Note: the PDK is modified. The flow below ran on IHP SG13G2 with a modified .lib file, in which the cells' delays, pin capacitances and power were randomly rescaled. The results are therefore not those of the original IHP SG13G2. The other PDK files (.lef, .gds, wire RC) are unchanged.

File: src/rtl/clk_div_prog.sv
// clk_div_prog: runtime-programmable clock divider with a registered divided
// output, a period-start tick and glitch-free (period-boundary) reconfiguration.
module clk_div_prog #(
  parameter int unsigned CNT_W       = 16,
  parameter int unsigned DEFAULT_DIV = 2
) (
  input  logic             clk,
  input  logic             rst,
  input  logic             en,
  input  logic [CNT_W-1:0] div_val,
  input  logic [CNT_W-1:0] high_val,
  input  logic             load,
  output logic             clk_out,
  output logic             tick,
  output logic             cfg_pend
);

  localparam logic [CNT_W-1:0] PER_RST = CNT_W'(DEFAULT_DIV);
  localparam logic [CNT_W-1:0] HI_RST  = CNT_W'(DEFAULT_DIV / 2);
  localparam logic [CNT_W-1:0] ONE     = CNT_W'(1);
  localparam logic [CNT_W-1:0] TWO     = CNT_W'(2);

  // Register state (_q) and next-state (_d)
  logic [CNT_W-1:0] cnt_q,      cnt_d;
  logic [CNT_W-1:0] per_act_q,  per_act_d;
  logic [CNT_W-1:0] hi_act_q,   hi_act_d;
  logic [CNT_W-1:0] per_pend_q, per_pend_d;
  logic [CNT_W-1:0] hi_pend_q,  hi_pend_d;
  logic             cfg_pend_q, cfg_pend_d;
  logic             clk_out_q,  clk_out_d;
  logic             tick_q,     tick_d;

  // Sanitised capture values and boundary detection
  logic [CNT_W-1:0] per_san_c;
  logic [CNT_W-1:0] hi_san_c;
  logic             wrap_c;
  logic             boundary_c;

  // Clamp requested settings so every period has at least one high and one low cycle
  always_comb begin
    per_san_c = (div_val < TWO) ? TWO : div_val;
    if (high_val == '0) begin
      hi_san_c = ONE;
    end else if (high_val >= per_san_c) begin
      hi_san_c = per_san_c - ONE;
    end else begin
      hi_san_c = high_val;
    end
  end

  // A period boundary is the last count of a period, or any cycle while disabled
  always_comb begin
    wrap_c     = (cnt_q == (per_act_q - ONE));
    boundary_c = !en || wrap_c;
  end

  // Counter and registered outputs, derived from the current count
  always_comb begin
    cnt_d     = '0;
    clk_out_d = 1'b0;
    tick_d    = 1'b0;
    if (en) begin
      cnt_d     = wrap_c ? '0 : (cnt_q + ONE);
      clk_out_d = (cnt_q < hi_act_q);
      tick_d    = (cnt_q == '0);
    end
  end

  // Configuration: capture into pending, apply at a boundary; a load landing on
  // a boundary bypasses the pending registers and is applied directly
  always_comb begin
    per_act_d  = per_act_q;
    hi_act_d   = hi_act_q;
    per_pend_d = per_pend_q;
    hi_pend_d  = hi_pend_q;
    cfg_pend_d = cfg_pend_q;
    if (load && boundary_c) begin
      per_act_d  = per_san_c;
      hi_act_d   = hi_san_c;
      cfg_pend_d = 1'b0;
    end else if (cfg_pend_q && boundary_c) begin
      per_act_d  = per_pend_q;
      hi_act_d   = hi_pend_q;
      cfg_pend_d = 1'b0;
    end else if (load) begin
      per_pend_d = per_san_c;
      hi_pend_d  = hi_san_c;
      cfg_pend_d = 1'b1;
    end
  end

  // State registers with synchronous active-high reset
  always_ff @(posedge clk) begin
    if (rst) begin
      cnt_q      <= '0;
      per_act_q  <= PER_RST;
      hi_act_q   <= HI_RST;
      per_pend_q <= PER_RST;
      hi_pend_q  <= HI_RST;
      cfg_pend_q <= 1'b0;
      clk_out_q  <= 1'b0;
      tick_q     <= 1'b0;
    end else begin
      cnt_q      <= cnt_d;
      per_act_q  <= per_act_d;
      hi_act_q   <= hi_act_d;
      per_pend_q <= per_pend_d;
      hi_pend_q  <= hi_pend_d;
      cfg_pend_q <= cfg_pend_d;
      clk_out_q  <= clk_out_d;
      tick_q     <= tick_d;
    end
  end

  assign clk_out  = clk_out_q;
  assign tick     = tick_q;
  assign cfg_pend = cfg_pend_q;

endmodule

File: config.mk
export PLATFORM = ihp-sg13g2
export DESIGN_NAME = clk_div_prog
export DESIGN_NICKNAME = d
export VERILOG_FILES = /design/src/rtl/clk_div_prog.sv
export SDC_FILE = /design/constraint.sdc
export NUM_CORES = 1
export LEC_CHECK = 0
export BUFFER_PORTS_ARGS = -buffer_cell sg13g2_buf_2
export CAP_MARGIN = 20
export CORE_ASPECT_RATIO = 1.5
export CORE_UTILIZATION = 25
export DETAILED_ROUTE_END_ITERATION = 16
export GPL_TIMING_DRIVEN = 0
export LIB_FILES = /design/modified/sg13g2_stdcell_typ_1p20V_25C.lib
export PLACE_DENSITY_LB_ADDON = 0.12
export SLEW_MARGIN = 20
export SYNTH_ARGS = -nofsm -noshare
export SYNTH_HDL_FRONTEND = slang
export SYNTH_SLANG_ARGS = --single-unit
export TNS_END_PERCENT = 100
File: constraint.sdc
create_clock -name clk -period 1.56 [get_ports clk]
set_clock_uncertainty 0.1 [all_clocks]
set_input_delay 0.078 -clock clk [delete_from_list [all_inputs] [get_ports clk]]
set_output_delay 0.078 -clock clk [all_outputs]
set_load 0.03 [all_outputs]
File: ihp-sg13g2_excerpts/config.mk
# Excerpt of ihp-sg13g2/config.mk
# The design's config.mk overrides what is set with ?=.
export DONT_USE_CELLS += \
sg13g2_lgcp_1 \
sg13g2_sighold \
sg13g2_slgcp_1 \
sg13g2_dfrbp_2
export IO_PLACER_V ?= Metal2
export IO_PLACER_H ?= Metal3
export MIN_ROUTING_LAYER    ?= Metal2
export MAX_ROUTING_LAYER    ?= Metal5
File: ihp-sg13g2_excerpts/tech.lef
# Excerpt of ihp-sg13g2/lef/sg13g2_tech.lef
LAYER Metal1
  TYPE ROUTING ;
  DIRECTION HORIZONTAL ;
  PITCH 0.42 ;
  WIDTH 0.16 ;
END Metal1
LAYER Metal2
  TYPE ROUTING ;
  DIRECTION VERTICAL ;
  PITCH 0.48 ;
  WIDTH 0.20 ;
END Metal2
LAYER Metal3
  TYPE ROUTING ;
  DIRECTION HORIZONTAL ;
  PITCH 0.42 ;
  WIDTH 0.20 ;
END Metal3
LAYER Metal4
  TYPE ROUTING ;
  DIRECTION VERTICAL ;
  PITCH 0.48 ;
  WIDTH 0.20 ;
END Metal4
LAYER Metal5
  TYPE ROUTING ;
  DIRECTION HORIZONTAL ;
  PITCH 0.42 ;
  WIDTH 0.20 ;
END Metal5
# Excerpt of ihp-sg13g2/lef/sg13g2_stdcell.lef
SITE CoreSite
  CLASS CORE ;
  SIZE 0.48 BY 3.78 ;
END CoreSite
File: ihp-sg13g2_excerpts/setRC.tcl
# Excerpt of ihp-sg13g2/setRC.tcl
# Resistance in kohm and capacitance in pF, per um of wire. Final timing uses extracted values instead.
set_layer_rc -layer Metal2 -resistance 2.53519E-03 -capacitance 1.69121E-04
set_layer_rc -layer Metal3 -resistance 1.54329E-03 -capacitance 1.82832E-04
set_layer_rc -layer Metal4 -resistance 6.31424E-04 -capacitance 1.66454E-04
set_layer_rc -layer Metal5 -resistance 6.84051E-04 -capacitance 8.57431E-05
set_wire_rc -signal -resistance 2.07259E-03 -capacitance 1.73072E-04
set_wire_rc -clock -resistance 2.48603E-03 -capacitance 1.44812E-04
File: ihp-sg13g2_excerpts/modified/cells.lib
/* modified .lib: these are not the original PDK's values */
/* An excerpt, not the whole library; the values are the modified ones that the flow read. Cells:
   for some kinds of gate, the type with the most instances after synthesis (run 1). It also covers
   part of the worst setup path after layout (run 1). Delay tables are given for some arcs of that
   path, cut to the rows and columns near its slews and loads. Where several tables fit an arc's
   edges, the slowest sets its delay; tables that set no delay on this path are left out. Further
   tables are examples, with their first few index points only. Everything else is left out. */
/* /design/modified/sg13g2_stdcell_typ_1p20V_25C.lib (modified) */
library (sg13g2_stdcell_typ_1p20V_25C) {
  delay_model : table_lookup;
  capacitive_load_unit (1,pf);
  leakage_power_unit : "1pW";
  time_unit : "1ns";
  voltage_unit : "1V";
  nom_voltage : 1.2;
  power_lut_template (POWER_7x7ds1) {
    variable_1 : input_transition_time;
    variable_2 : total_output_net_capacitance;
  }
  lu_table_template (TIMING_DELAY_7x7ds1) {
    variable_1 : input_net_transition;
    variable_2 : total_output_net_capacitance;
  }
  power_lut_template (passive_POWER_7x1ds1) {
    variable_1 : input_transition_time;
  }
  cell (sg13g2_a21oi_1) {
    area : 9.072;
    cell_leakage_power : 174.005;
    pin (Y) {
      direction : "output";
      function : "!((A1*A2)+B1)";
      timing () {
        related_pin : "A1";
        timing_sense : negative_unate;
        timing_type : combinational;
        cell_fall (TIMING_DELAY_7x7ds1) {
          index_1 ("0.0186, 0.0966, 0.174");
          index_2 ("0.001, 0.0234");
          values ( \
            "0.0272462, 0.0926511", \
            "0.0473565, 0.121638", \
            "0.0599377, 0.147133" \
          );
        }
      }
    }
    pin (A1) {
      direction : "input";
      capacitance : 0.0029235;
    }
    pin (A2) {
      direction : "input";
      capacitance : 0.00295801;
    }
    pin (B1) {
      direction : "input";
      capacitance : 0.00279194;
    }
  }
  cell (sg13g2_and2_1) {
    area : 9.072;
    cell_leakage_power : 177.517;
    pin (X) {
      direction : "output";
      function : "(A*B)";
      timing () {
        related_pin : "A";
        timing_sense : positive_unate;
        timing_type : combinational;
        cell_rise (TIMING_DELAY_7x7ds1) {
          index_1 ("0.0186, 0.0966, 0.174");
          index_2 ("0.001, 0.0234");
          values ( \
            "0.0636456, 0.129679", \
            "0.0945477, 0.161515", \
            "0.114827, 0.182587" \
          );
        }
      }
    }
    pin (A) {
      direction : "input";
      capacitance : 0.00221203;
    }
    pin (B) {
      direction : "input";
      capacitance : 0.00220642;
    }
  }
  cell (sg13g2_buf_1) {
    area : 7.2576;
    cell_leakage_power : 163.269;
    pin (X) {
      direction : "output";
      function : "A";
    }
    pin (A) {
      direction : "input";
      capacitance : 0.00205968;
    }
  }
  cell (sg13g2_buf_2) {
    area : 9.072;
    pin (X) {
      direction : "output";
      function : "A";
      timing () {
        related_pin : "A";
        timing_sense : positive_unate;
        timing_type : combinational;
        cell_fall (TIMING_DELAY_7x7ds1) {
          index_1 ("0.0186, 0.0966, 0.174");
          index_2 ("0.001, 0.0468, 0.078");
          values ( \
            "0.0555534, 0.111537, 0.143512", \
            "0.0885691, 0.145736, 0.177789", \
            "0.110276, 0.169175, 0.201368" \
          );
        }
      }
    }
    pin (A) {
      direction : "input";
      capacitance : 0.00238353;
    }
  }
  cell (sg13g2_dfrbpq_1) {
    area : 48.9888;
    cell_leakage_power : 587.093;
    pin (Q) {
      direction : "output";
      function : "IQ";
      timing () {
        related_pin : "CLK";
        timing_sense : non_unate;
        timing_type : rising_edge;
        cell_rise (TIMING_DELAY_7x7ds1) {
          index_1 ("0.0186, 0.0966, 0.174");
          index_2 ("0.001, 0.0234");
          values ( \
            "0.101603, 0.144011", \
            "0.126024, 0.168806", \
            "0.142709, 0.185413" \
          );
        }
      }
    }
    pin (CLK) {
      direction : "input";
      capacitance : 0.0026035;
      internal_power () {
        rise_power (passive_POWER_7x1ds1) {
          index_1 ("0.0186, 0.0966, 0.174");
          values ( \
            "0.00905838, 0.00874161, 0.00876326" \
          );
        }
      }
    }
    pin (D) {
      direction : "input";
      capacitance : 0.00133444;
    }
    pin (RESET_B) {
      direction : "input";
      capacitance : 0.00478146;
    }
    ff (IQ,IQN) {
      clear : "RESET_B'";
      clocked_on : "CLK";
      next_state : "D";
    }
  }
  cell (sg13g2_inv_1) {
    area : 5.4432;
    cell_leakage_power : 76.2339;
    pin (Y) {
      direction : "output";
      function : "!(A)";
      timing () {
        related_pin : "A";
        timing_sense : negative_unate;
        timing_type : combinational;
        cell_rise (TIMING_DELAY_7x7ds1) {
          index_1 ("0.0186, 0.0966");
          index_2 ("0.001, 0.0234");
          values ( \
            "0.010488, 0.0432974", \
            "0.020315, 0.0649633" \
          );
        }
      }
    }
    pin (A) {
      direction : "input";
      capacitance : 0.00324022;
    }
  }
  cell (sg13g2_mux2_1) {
    area : 18.144;
    cell_leakage_power : 246.339;
    pin (X) {
      direction : "output";
      function : "(!S*A0)+(S*A1)";
      timing () {
        related_pin : "S";
        timing_sense : negative_unate;
        timing_type : combinational;
        when : "(A0 * !A1)";
        cell_rise (TIMING_DELAY_7x7ds1) {
          index_1 ("0.0186, 0.0966");
          index_2 ("0.001, 0.0234, 0.039");
          values ( \
            "0.0704928, 0.11273, 0.139377", \
            "0.0908064, 0.133107, 0.159763" \
          );
        }
      }
    }
    pin (A0) {
      direction : "input";
      capacitance : 0.00250249;
    }
    pin (A1) {
      direction : "input";
      capacitance : 0.00259615;
    }
    pin (S) {
      direction : "input";
      capacitance : 0.00454528;
    }
  }
  cell (sg13g2_nand2_1) {
    area : 7.2576;
    cell_leakage_power : 141.367;
    pin (Y) {
      direction : "output";
      function : "!(A*B)";
      internal_power () {
        related_pin : "B";
        rise_power (POWER_7x7ds1) {
          index_1 ("0.0186, 0.0966");
          index_2 ("0.001, 0.0234, 0.039");
          values ( \
            "0.00111253, 0.00119667, 0.0011826", \
            "0.00102552, 0.00111903, 0.001122" \
          );
        }
      }
    }
    pin (A) {
      direction : "input";
      capacitance : 0.00213559;
    }
    pin (B) {
      direction : "input";
      capacitance : 0.00220381;
    }
  }
  cell (sg13g2_nand3b_1) {
    area : 12.7008;
    pin (Y) {
      direction : "output";
      function : "!(!A_N*B*C)";
      timing () {
        related_pin : "A_N";
        timing_sense : positive_unate;
        timing_type : combinational;
        cell_fall (TIMING_DELAY_7x7ds1) {
          index_1 ("0.0186, 0.0966, 0.174");
          index_2 ("0.001, 0.0234, 0.039");
          values ( \
            "0.0571111, 0.160543, 0.230534", \
            "0.0807817, 0.184228, 0.254419", \
            "0.095349, 0.19885, 0.269182" \
          );
        }
      }
    }
    pin (A_N) {
      direction : "input";
      capacitance : 0.00164469;
    }
    pin (B) {
      direction : "input";
      capacitance : 0.00220009;
    }
    pin (C) {
      direction : "input";
      capacitance : 0.00221248;
    }
  }
  cell (sg13g2_nor3_1) {
    area : 9.072;
    cell_leakage_power : 154.036;
    pin (Y) {
      direction : "output";
      function : "!(A+B+C)";
      timing () {
        related_pin : "A";
        timing_sense : negative_unate;
        timing_type : combinational;
        cell_rise (TIMING_DELAY_7x7ds1) {
          index_1 ("0.0186, 0.0966");
          index_2 ("0.001, 0.0234, 0.039");
          values ( \
            "0.0406863, 0.146069, 0.218435", \
            "0.0542402, 0.160582, 0.233175" \
          );
        }
      }
    }
    pin (A) {
      direction : "input";
      capacitance : 0.00267977;
    }
    pin (B) {
      direction : "input";
      capacitance : 0.00268981;
    }
    pin (C) {
      direction : "input";
      capacitance : 0.0025799;
    }
  }
  cell (sg13g2_o21ai_1) {
    area : 9.072;
    cell_leakage_power : 177.296;
    pin (Y) {
      direction : "output";
      function : "!((A1+A2)*B1)";
      timing () {
        related_pin : "A2";
        timing_sense : negative_unate;
        timing_type : combinational;
        cell_rise (TIMING_DELAY_7x7ds1) {
          index_1 ("0.0186, 0.0966");
          index_2 ("0.001, 0.0234");
          values ( \
            "0.0304116, 0.112509", \
            "0.0457066, 0.131036" \
          );
        }
      }
      internal_power () {
        related_pin : "B1";
        rise_power (POWER_7x7ds1) {
          index_1 ("0.0186, 0.0966");
          index_2 ("0.001, 0.0234");
          values ( \
            "0.00160531, 0.00209212", \
            "0.00145993, 0.00186839" \
          );
        }
      }
    }
    pin (A1) {
      direction : "input";
      capacitance : 0.00289953;
    }
    pin (A2) {
      direction : "input";
      capacitance : 0.00287292;
    }
    pin (B1) {
      direction : "input";
      capacitance : 0.00276028;
    }
  }
  cell (sg13g2_or2_1) {
    area : 9.072;
    cell_leakage_power : 134.427;
    pin (X) {
      direction : "output";
      function : "(A+B)";
    }
    pin (A) {
      direction : "input";
      capacitance : 0.00219719;
    }
    pin (B) {
      direction : "input";
      capacitance : 0.00204444;
    }
  }
  cell (sg13g2_or4_1) {
    area : 14.5152;
    pin (X) {
      direction : "output";
      function : "(A+B+C+D)";
      timing () {
        related_pin : "C";
        timing_sense : positive_unate;
        timing_type : combinational;
        cell_fall (TIMING_DELAY_7x7ds1) {
          index_1 ("0.0186, 0.0966");
          index_2 ("0.001, 0.0234");
          values ( \
            "0.154601, 0.235176", \
            "0.178434, 0.259603" \
          );
        }
      }
    }
    pin (A) {
      direction : "input";
      capacitance : 0.00230319;
    }
    pin (B) {
      direction : "input";
      capacitance : 0.00222246;
    }
    pin (C) {
      direction : "input";
      capacitance : 0.00219331;
    }
    pin (D) {
      direction : "input";
      capacitance : 0.00212024;
    }
  }
  cell (sg13g2_tiehi) {
    area : 7.2576;
    cell_leakage_power : 66.1954;
    pin (L_HI) {
      direction : "output";
      function : "1";
    }
  }
  cell (sg13g2_xnor2_1) {
    area : 14.5152;
    cell_leakage_power : 272.674;
    pin (Y) {
      direction : "output";
      function : "!(A^B)";
      timing () {
        related_pin : "A";
        timing_sense : non_unate;
        timing_type : combinational;
        cell_rise (TIMING_DELAY_7x7ds1) {
          index_1 ("0.0186, 0.0966");
          index_2 ("0.001, 0.0234, 0.039");
          values ( \
            "0.0293739, 0.100664, 0.149227", \
            "0.0442464, 0.118035, 0.166795" \
          );
        }
      }
    }
    pin (A) {
      direction : "input";
      capacitance : 0.00550935;
    }
    pin (B) {
      direction : "input";
      capacitance : 0.00498654;
    }
  }
}
# results with the modified .lib
; Word level (Yosys, flattened, before mapping)
; Index checks and enable logic that the tools add are counted.
[classes]
add_sub_neg = 3
order_cmp = 3
eq_ne = 1
n_mux = 7
n_bitwise = 3
reduce_logical = 11
[ops]
columns = operator, count
row1 = 16-bit 2-to-1 mux, 7
row2 = 16-bit logical NOT, 2
row3 = "16-bit by 1-bit subtractor with 16-bit output, second input constant", 2
row4 = "16-bit by 1-bit adder with 16-bit output, second input constant", 1
row5 = 16-bit equality test, 1
row6 = 16-bit greater-or-equal comparator, 1
row7 = 16-bit less-than comparator, 1
row8 = "16-bit by 2-bit less-than comparator with 1-bit output, second input constant", 1
row9 = 3-bit OR reduction, 2
row10 = 1-bit NOT, 3
row11 = 3-bit AND reduction, 1
row12 = 1-bit logical AND, 2
row13 = 2-bit nonzero test, 1
row14 = 2-bit OR reduction, 1
row15 = 1-bit logical NOT, 1
row16 = 1-bit logical OR, 1
[totals]
ff_bits = 83
in_bits = 36
output_inout_bits = 3
elab_cells = 36

; Logic depth before layout (Yosys ltp)
; Gate-level depths: netlist (run 1).
[depth]
ltp_word = 6
ltp_mapped = 14
mapped_depth_nobuf = 9

; Worst setup path after synthesis (run 1)
; No wires, ideal clock.
[synth_path]
path_kind = reg2reg
from = register per_act_q[0]
to = register hi_act_q[14]
setup_ns = 0.084
arrival_time_ns = 1.134
required_ns = 1.376
setup_slack_ns = 0.242
path_stages_with_launch = 13
n_path_buf = 5
synth_period_minus_slack_ns = 1.318
path_cell_list = dfrbpq_1 buf_8 nor4_2 nand4_1 buf_4 or4_1 a21oi_2 nand4_1 buf_4 a21o_1 buf_8 buf_16 a221oi_1
[synth_via]
elab_chain_len = 5
elab_cells_between_ends = 7
[synth_lines]
columns = item, line
row1 = "start, declared", 25  ; logic [CNT_W-1:0] per_act_q, per_act_d;
row2 = "start signal, assigned", 105  ; per_act_q <= per_act_d;
row3 = 16-bit by 1-bit subtractor with 16-bit output *, 53  ; wrap_c = (cnt_q == (per_act_q - ONE));
row4 = 16-bit equality test *, 53
row5 = 1-bit logical OR *, 54  ; boundary_c = !en || wrap_c;
row6 = "1-bit logical AND, on equally long branches", "77, 81"
row7 = 16-bit 2-to-1 mux or 2-bit nonzero test (tied branches), n/a
row8 = "end signal, assigned", 106  ; hi_act_q <= hi_act_d;
row9 = "end, declared", 26  ; logic [CNT_W-1:0] hi_act_q, hi_act_d;
; Every way passes the cells marked *; elsewhere a longest branch is shown, timed or not.
; A chain may end at the register's enable or synchronous reset.

; Worst setup path in the final report (run 1)
[layout_path]
from = input div_val[8]
to = register hi_act_q[11]
[layout_via]
elab_chain_len = 6
elab_cells_between_ends = 7
[layout_lines]
columns = item, line
row1 = "start, declared", 10  ; input logic [CNT_W-1:0] div_val,
row2 = 16-bit by 2-bit less-than comparator with 1-bit output, 41  ; per_san_c = (div_val < TWO) ? TWO : div_val;
row3 = 16-bit 2-to-1 mux *, 41
row4 = 16-bit by 1-bit subtractor with 16-bit output or 16-bit greater-or-equal comparator (tied branches), "45, 44"
row5 = 16-bit 2-to-1 mux *, 44  ; end else if (high_val >= per_san_c) begin
row6 = 16-bit 2-to-1 mux *, 42  ; if (high_val == '0) begin
row7 = 16-bit 2-to-1 mux *, 77  ; if (load && boundary_c) begin
; Marks and branches as above.

; The excerpt's cells in the synthesized netlist (run 1)
[synth_cells_by_type]
columns = cell, count, total_area_um2
row1 = dfrbpq_1, 83, 4066.1
row2 = nand2_1, 72, 522.5
row3 = o21ai_1, 59, 535.2
row4 = a21oi_1, 56, 508.0
row5 = buf_1, 34, 246.8
row6 = inv_1, 32, 174.2
row7 = xnor2_1, 27, 391.9
row8 = nor3_1, 26, 235.9
row9 = mux2_1, 19, 344.7
row10 = nand3b_1, 18, 228.6
row11 = buf_2, 10, 90.7
row12 = and2_1, 9, 81.6
row13 = or2_1, 5, 45.4
row14 = or4_1, 4, 58.1
row15 = tiehi, 1, 7.3
row16 = other types (19), 219, 2503.2
row17 = all cells, 674, 10040.2

; Worst setup path after layout (run 1), arc by arc
; With extracted wires. A load is pins plus wire; the timer also models wire resistance, so a delay can differ from the table's value at that load.
[layout_launch]
path_kind = in2reg
input_arrival_ns = 0.0780
[layout_arcs]
columns = cell, pins, edges, input_wire_delay_ns, input_slew_ns, fanout, load_cap_pF, arc_delay_ns
row1 = dlygate4sd3_1, A -> X, fall -> fall, 0.0000, 0.0001, 1, 0.0050, 0.3300
row2 = buf_2, A -> X, fall -> fall, 0.0000, 0.0386, 4, 0.0301, 0.0994
row3 = or4_1, C -> X, fall -> fall, 0.0005, 0.0529, 2, 0.0048, 0.1790
row4 = nand3b_1, A_N -> Y, fall -> fall, 0.0000, 0.0448, 3, 0.0125, 0.1179
row5 = o21ai_1, A1 -> Y, fall -> rise, 0.0002, 0.0964, 1, 0.0049, 0.0642
row6 = a22oi_1, B2 -> Y, rise -> fall, 0.0000, 0.0457, 1, 0.0039, 0.0388
row7 = o21ai_1, A2 -> Y, fall -> rise, 0.0000, 0.0527, 1, 0.0038, 0.0477
row8 = a21oi_1, A1 -> Y, rise -> fall, 0.0000, 0.0404, 1, 0.0040, 0.0420
row9 = buf_2, A -> X, fall -> fall, 0.0000, 0.0348, 7, 0.0424, 0.1126
row10 = buf_2, A -> X, fall -> fall, 0.0006, 0.0704, 3, 0.0246, 0.1065
row11 = buf_2, A -> X, fall -> fall, 0.0001, 0.0459, 8, 0.0527, 0.1288
row12 = mux2_1, S -> X, fall -> rise, 0.0012, 0.0817, 2, 0.0121, 0.1077
row13 = nand2_1, B -> Y, rise -> fall, 0.0002, 0.0391, 1, 0.0071, 0.0507
row14 = a21oi_1, A2 -> Y, fall -> rise, 0.0001, 0.0416, 1, 0.0025, 0.0496
[layout_path_end]
arrival_time_ns = 1.5561
required_ns = 1.6378
setup_slack_ns = 0.0818

# results with the modified .lib
==> results.cfg, run 1 <==
[grt]
track_usage_pct = 6.749
grt_pass1_vias = 5396
grt_pass1_wl_um = 40590
overflow = 0
grt_max_degree = 17
antenna_found_initial = 0

[hold_path]
hold_path_depth = 4
hold_class = primary input to register

[detailed_routing]
metal2_length_um = 15940
drt-total-wl_um = 27080
vias_per_cell = 6.067
top_layer = Metal4
metal4_wirelength_um = 1207
dr.pass1.iters = 4
drtAntennaViolNets = 0
metal3WireLength_um = 9929
wl_per_cell_um = 30.63
drc = 0
vias = 5363
drtIter0Drc = 300

[placed_design]
io_buffer_count = 27
placed_cell_area_um2 = 11120
gp_congestion = 0.4977
dpl.hpwl_um = 21830

[outcome]
violations = fanout limit
status = finished with violations

[sta]
fin_crit_sh_pct = 94.76
hold_violations = 0
slew_headroom_pct = 90.03
clock.fmax_mhz = 676.5
tightestPinTransition_ps = 250.0
finalCriticalPeriod_ps = 1478
drv_fanout = 1
rsz0062_at_grt = false
whs_ps = 40.02
setup_violations = 0
drv_slew = 0

[floorplan]
core_area_um2 = 39480
taps = 0
die_h_um = 280.5
io_pins = 39
rows = 64
start_util_pct = 25.43
dieArea_um2 = 55710
die_width_um = 198.6

[logic_synthesis]
yosysWarnings = 1
seq_area_frac_synth_pct = 40.50
yosysMostFrequentCell = dfrbpq_1
synth_cells = 674
yosys.area.top_type = dfrbpq_1
synth_top_area_share_pct = 40.50
synth_commonest_cells = 83 x dfrbpq_1, 72 x nand2_1, 62 x nand2b_1
synth_cell_types = 34
synth_seq_cells = 83
synth_area_um2 = 10040
synth_area_leaders = dfrbpq_1 40%, nand2b_1 5.6%, o21ai_1 5.3%
ys.flop_type = dfrbpq_1
syn_avg_cell_area_um2 = 14.90

[finish]
drive_gt1_share_pct = 13.24
multiInputGateArea_um2 = 5069
regArea_um2 = 4068
postLayoutCellArea_um2 = 12820
fin_util_pct = 32.48
syn2layout_area_growth_pct = 27.70
n_fill_cell = 2646
diodes = 0
final_nets = 909

[critical_path]
crit_path_start_kind = primary input
worstRegToRegCells = 16
crit_path_end_kind = register
crit_type = primary input to register
cp.arrival_ps = 1560
worstPathRequired_ps = 1640
path_max_fanout = 8

[power]
power.density_nw_per_um2 = 413.6
p_total_mw = 5.303
irDropWorstVdd_uv = 19690
p_leak_nw = 2022

[run]
drv_cap = 0

[cts]
cts_tree = done
cts_inserted_buffers = 17
cts_sinks = 83
clk_pin_slew_ps = 20
clock_tree.root_cell = buf_8
clock_tree.buffer_depth = 2
htreeDepth = 4
clk_latency_ps = 260
-- layout make-up --
| type | instances | share of cell area, % |
|---|---|---|
| Inverter | 32 | 1.358 |
| Multi-Input combinational cell | 496 | 39.54 |
| Buffer | 57 | 5.490 |
| Tie cell | 83 | 4.698 |
| Timing Repair Buffer | 103 | 10.43 |
| Clock buffer | 30 | 6.764 |
| Sequential cell | 83 | 31.72 |
-- cell usage in the layout (no fill, tap or decap), types with 22 or more instances in the layout --
cell / count
nor2b_1: 22
a21oi_1: 56
xnor2_1: 27
buf_2: 59
buf_1: 46
inv_1: 32
dfrbpq_1: 82
tiehi: 83
nor3_1: 26
dlygate4sd3_1: 36
nand2b_1: 62
o21ai_1: 59
nand2_1: 72
-- report_power, final --
group          internal, mW  switching, mW
logic                 0.316          0.399
clock network          1.38          0.698
registers              2.47         0.0401
-- final timing paths --
path / endpoint / from / slack, ps
worst max register to register: hi_act_q[14] / per_act_q[0] / 90
worst min-delay path: per_pend_q[11] / div_val[11] / 40
worst max-delay path: hi_act_q[11] / div_val[8] / 80
worst min register to register: per_act_q[15] / per_act_q[15] / 90
-- layer usage --
layer   global-route usage [%]  vias to the layer above
Metal1                       -                     2688
Metal2                   18.89                     2522
Metal3                   8.790                      153
Metal4                  0.4687                        0
Metal5                       0                        -
-- repair_timing --
| item | 4_1_cts | 5_1_grt |
|---|---|---|
| setup buffers | 3 | 4 |
| setup endpoints to repair | 64 | 70 |
| gates resized for setup | 26 | 25 |
| pin swaps | 1 | 11 |
| hold buffers | 36 | 0 |
| hold endpoints to repair | 60 | 0 |
-- worst max-delay path, stage by stage --
cell           delay (ps)
dlygate4sd3_1         330
buf_2                 100
or4_1                 180
nand3b_1              120
o21ai_1                60
a22oi_1                40
o21ai_1                50
a21oi_1                40
buf_2                 110
buf_2                 110
buf_2                 130
mux2_1                110
nand2_1                50
a21oi_1                50
-- logic make-up (layout without fill, tap and decap cells) --
kind of cell | after synthesis | in the layout | synth area share, %
buffers and inverters | 94 | 222 | 9.126
and+or+nand+nor | 277 | 277 | 25.10
AOI/OAI and AO/OA | 156 | 156 | 15.41
other | 1 | 83 | 0.07229
xor gates and xnor gates | 44 | 44 | 6.361
DFF | 83 | 83 | 40.50
muxes | 19 | 19 | 3.434
-- registers in the layout, indices dropped and copies added, names as in the netlist --
signal / flops
per_act_q: 16
cfg_pend: 1
tick: 1
hi_act_q: 16
hi_pend_q: 16
per_pend_q: 16
clk_out: 1
cnt_q: 16
-- stage by stage --
stage          worst slack [ps]  setup TNS (ps)  cells
2_1_floorplan             241.9               0    756
3_3_place_gp              71.44               0    783
3_5_place_dp             -274.6          -12460    816
4_1_cts                   9.984               0    884
5_1_grt                   2.087               0    884
6_report                  81.78               0    884
Power figures use the tool's default switching activity.
==> run 2, diff against run 1 <==
SETUP_SLACK_MARGIN = 0.4   (was default)
# results with the modified .lib
==> run 2 against run 1 <==
Net effect:
- the run still ends with fanout limit unresolved
- worst setup slack worse by 13 ps
- sequential power is essentially flat
- worst hold slack worse by 29 ps
- utilization is 4.0 points higher
- final area grew 12%
- fmax shrank 0.89%
- critical path depth stayed put
- register-to-register slack worse by 20 ps
- count of clock-buffer cells in the layout is the same
- critical path type is now register to register
- largest power group unchanged
==> results.cfg, run 2 (synthesis gave the netlist of run 1 again) <==
[outcome]
status = finished with violations
violations = fanout limit

[detailed_routing]
drtAntennaViolNets = 0
vias = 5546
metal3WireLength_um = 10300
dr.pass1.iters = 4
metal4_wirelength_um = 1725
drc = 0
drt-total-wl_um = 27780
drtIter0Drc = 294
wl_per_cell_um = 29.78
metal2_length_um = 15750
vias_per_cell = 5.944

[sta]
hold_violations = 0
clock.fmax_mhz = 670.5
setup_violations = 0
rsz0062_at_grt = true
drv_fanout = 1
tightestPinTransition_ps = 244.3
drv_slew = 0
fin_crit_sh_pct = 95.60
slew_headroom_pct = 90.25
finalCriticalPeriod_ps = 1491

[cts]
clk_latency_ps = 260
cts_inserted_buffers = 17
clock_tree.root_cell = buf_8
htreeDepth = 4
cts_sinks = 83
cts_tree = done
clock_tree.buffer_depth = 2
clk_pin_slew_ps = 30

[critical_path]
crit_top_cell = buf_16
cp.arrival_ps = 1570
critPathBufInv = 6
cpLargestDelayFamily = buffers and inverters
crit_chain = buf_2, xor2_1, mux2_1, or4_1, a21oi_2, and4_1, buf_8, nor3_2, buf_8, buf_16, buf_16, buf_16, nand2b_1, a21oi_2
cp_slowest_cell = or4_1
crit_path_start_kind = register
crit_path_end_kind = register
path_max_fanout = 8
crit_type = register to register
worstPathRequired_ps = 1640
cpPeakStageDelay_ps = 190

[placed_design]
dp.cells = 816
dpl.hpwl_um = 21800
io_buffer_count = 27
gp_congestion = 0.4929

[finish]
syn2layout_area_growth_pct = 43.30
layout_commonest_cell = tiehi
drive_gt1_share_pct = 17.90
fin_util_pct = 36.44
mostFrequentLayoutCells = 83 x tiehi, 81 x dfrbpq_1, 73 x buf_1
final_nets = 958
n_fill_cell = 2605
stdcell_count = 933
diodes = 0

[run]
drv_cap = 0

[floorplan]
dieArea_um2 = 55710
core_area_um2 = 39480
start_util_pct = 25.43
rows = 64
die_h_um = 280.5
io_pins = 39
die_width_um = 198.6
taps = 0

[power]
power.density_nw_per_um2 = 380.9
irDropWorstVdd_uv = 13380
p_leak_nw = 1964

[grt]
grt_max_degree = 17
grt.busiest_layer = Metal2
grt_pass1_vias = 5699
track_usage_pct = 6.806
antenna_found_initial = 0
grt_pass1_wl_um = 40980
grt_use_metal2_pct = 18.61
metal3_usage_pct = 9.089
overflow = 0
grt_use_metal4_pct = 0.6276

[hold_path]
hold_class = primary input to register
[run 2: worst reg2reg max path, stage delays in order, from the launching register on]
cell,delay [ps]
dfrbpq_1,110
buf_2,120
xor2_1,90
mux2_1,100
or4_1,190
a21oi_2,50
and4_1,170
buf_8,80
nor3_2,20
buf_8,70
buf_16,80
buf_16,70
buf_16,70
nand2b_1,80
a21oi_2,40
[run 2: through the flow]
step,TNS (ps),instance area [um^2],hold WS [ps],power (mW),setup WS [ps]
floorplan,0,10650,50.17,2.924,281.2
global placement,0,10890,82.33,3.111,66.39
detailed placement,-13630,11130,85.94,3.153,-305.0
CTS,0,13870,5.989,5.463,31.67
global route,-675.6,14390,7.249,5.713,-46.42
finish,0,14390,10.65,5.481,68.57
[run 2: repair_timing]
item	in CTS	in global routing
pin swaps	34	29
setup buffers	37	11
hold endpoints to repair	60	0
setup endpoints to repair	82	82
resized for setup	107	49
hold buffers	39	0
[run 2: report_power, final]
group | internal (mW) | switching, mW | total [mW]
Sequential | 2.47 | 0.0416 | 2.51
Combinational | 0.464 | 0.441 | 0.905
Clock | 1.38 | 0.684 | 2.07
[run 2: final timing paths]
path | start | slack [ps] | to | cells past startpoint
min | div_val[11] | 10 | hi_pend_q[11] | 5
max | cnt_q[13] | 70 | per_pend_q[15] | 14
max reg2reg | cnt_q[13] | 70 | per_pend_q[15] | 14
min reg2reg | hi_pend_q[13] | 90 | hi_pend_q[13] | 2
[run 2: layout make-up]
class,instances,area (um^2),share of cell area (%)
inverters,32,174.2,1.211
tie cells,83,602.4,4.187
flip-flops and latches,83,4070,28.28
multi-input cells,496,5240,36.42
clock buffers,30,867.3,6.028
plain buffers,62,1003,6.973
repair buffers,147,2431,16.90
[run 2: per-layer routing]
metal | part of all wire [%] | vias to the layer above
Metal5 | 0 | -
Metal4 | 6.2 | 0
Metal3 | 37 | 174
Metal2 | 57 | 2579
Metal1 | - | 2793
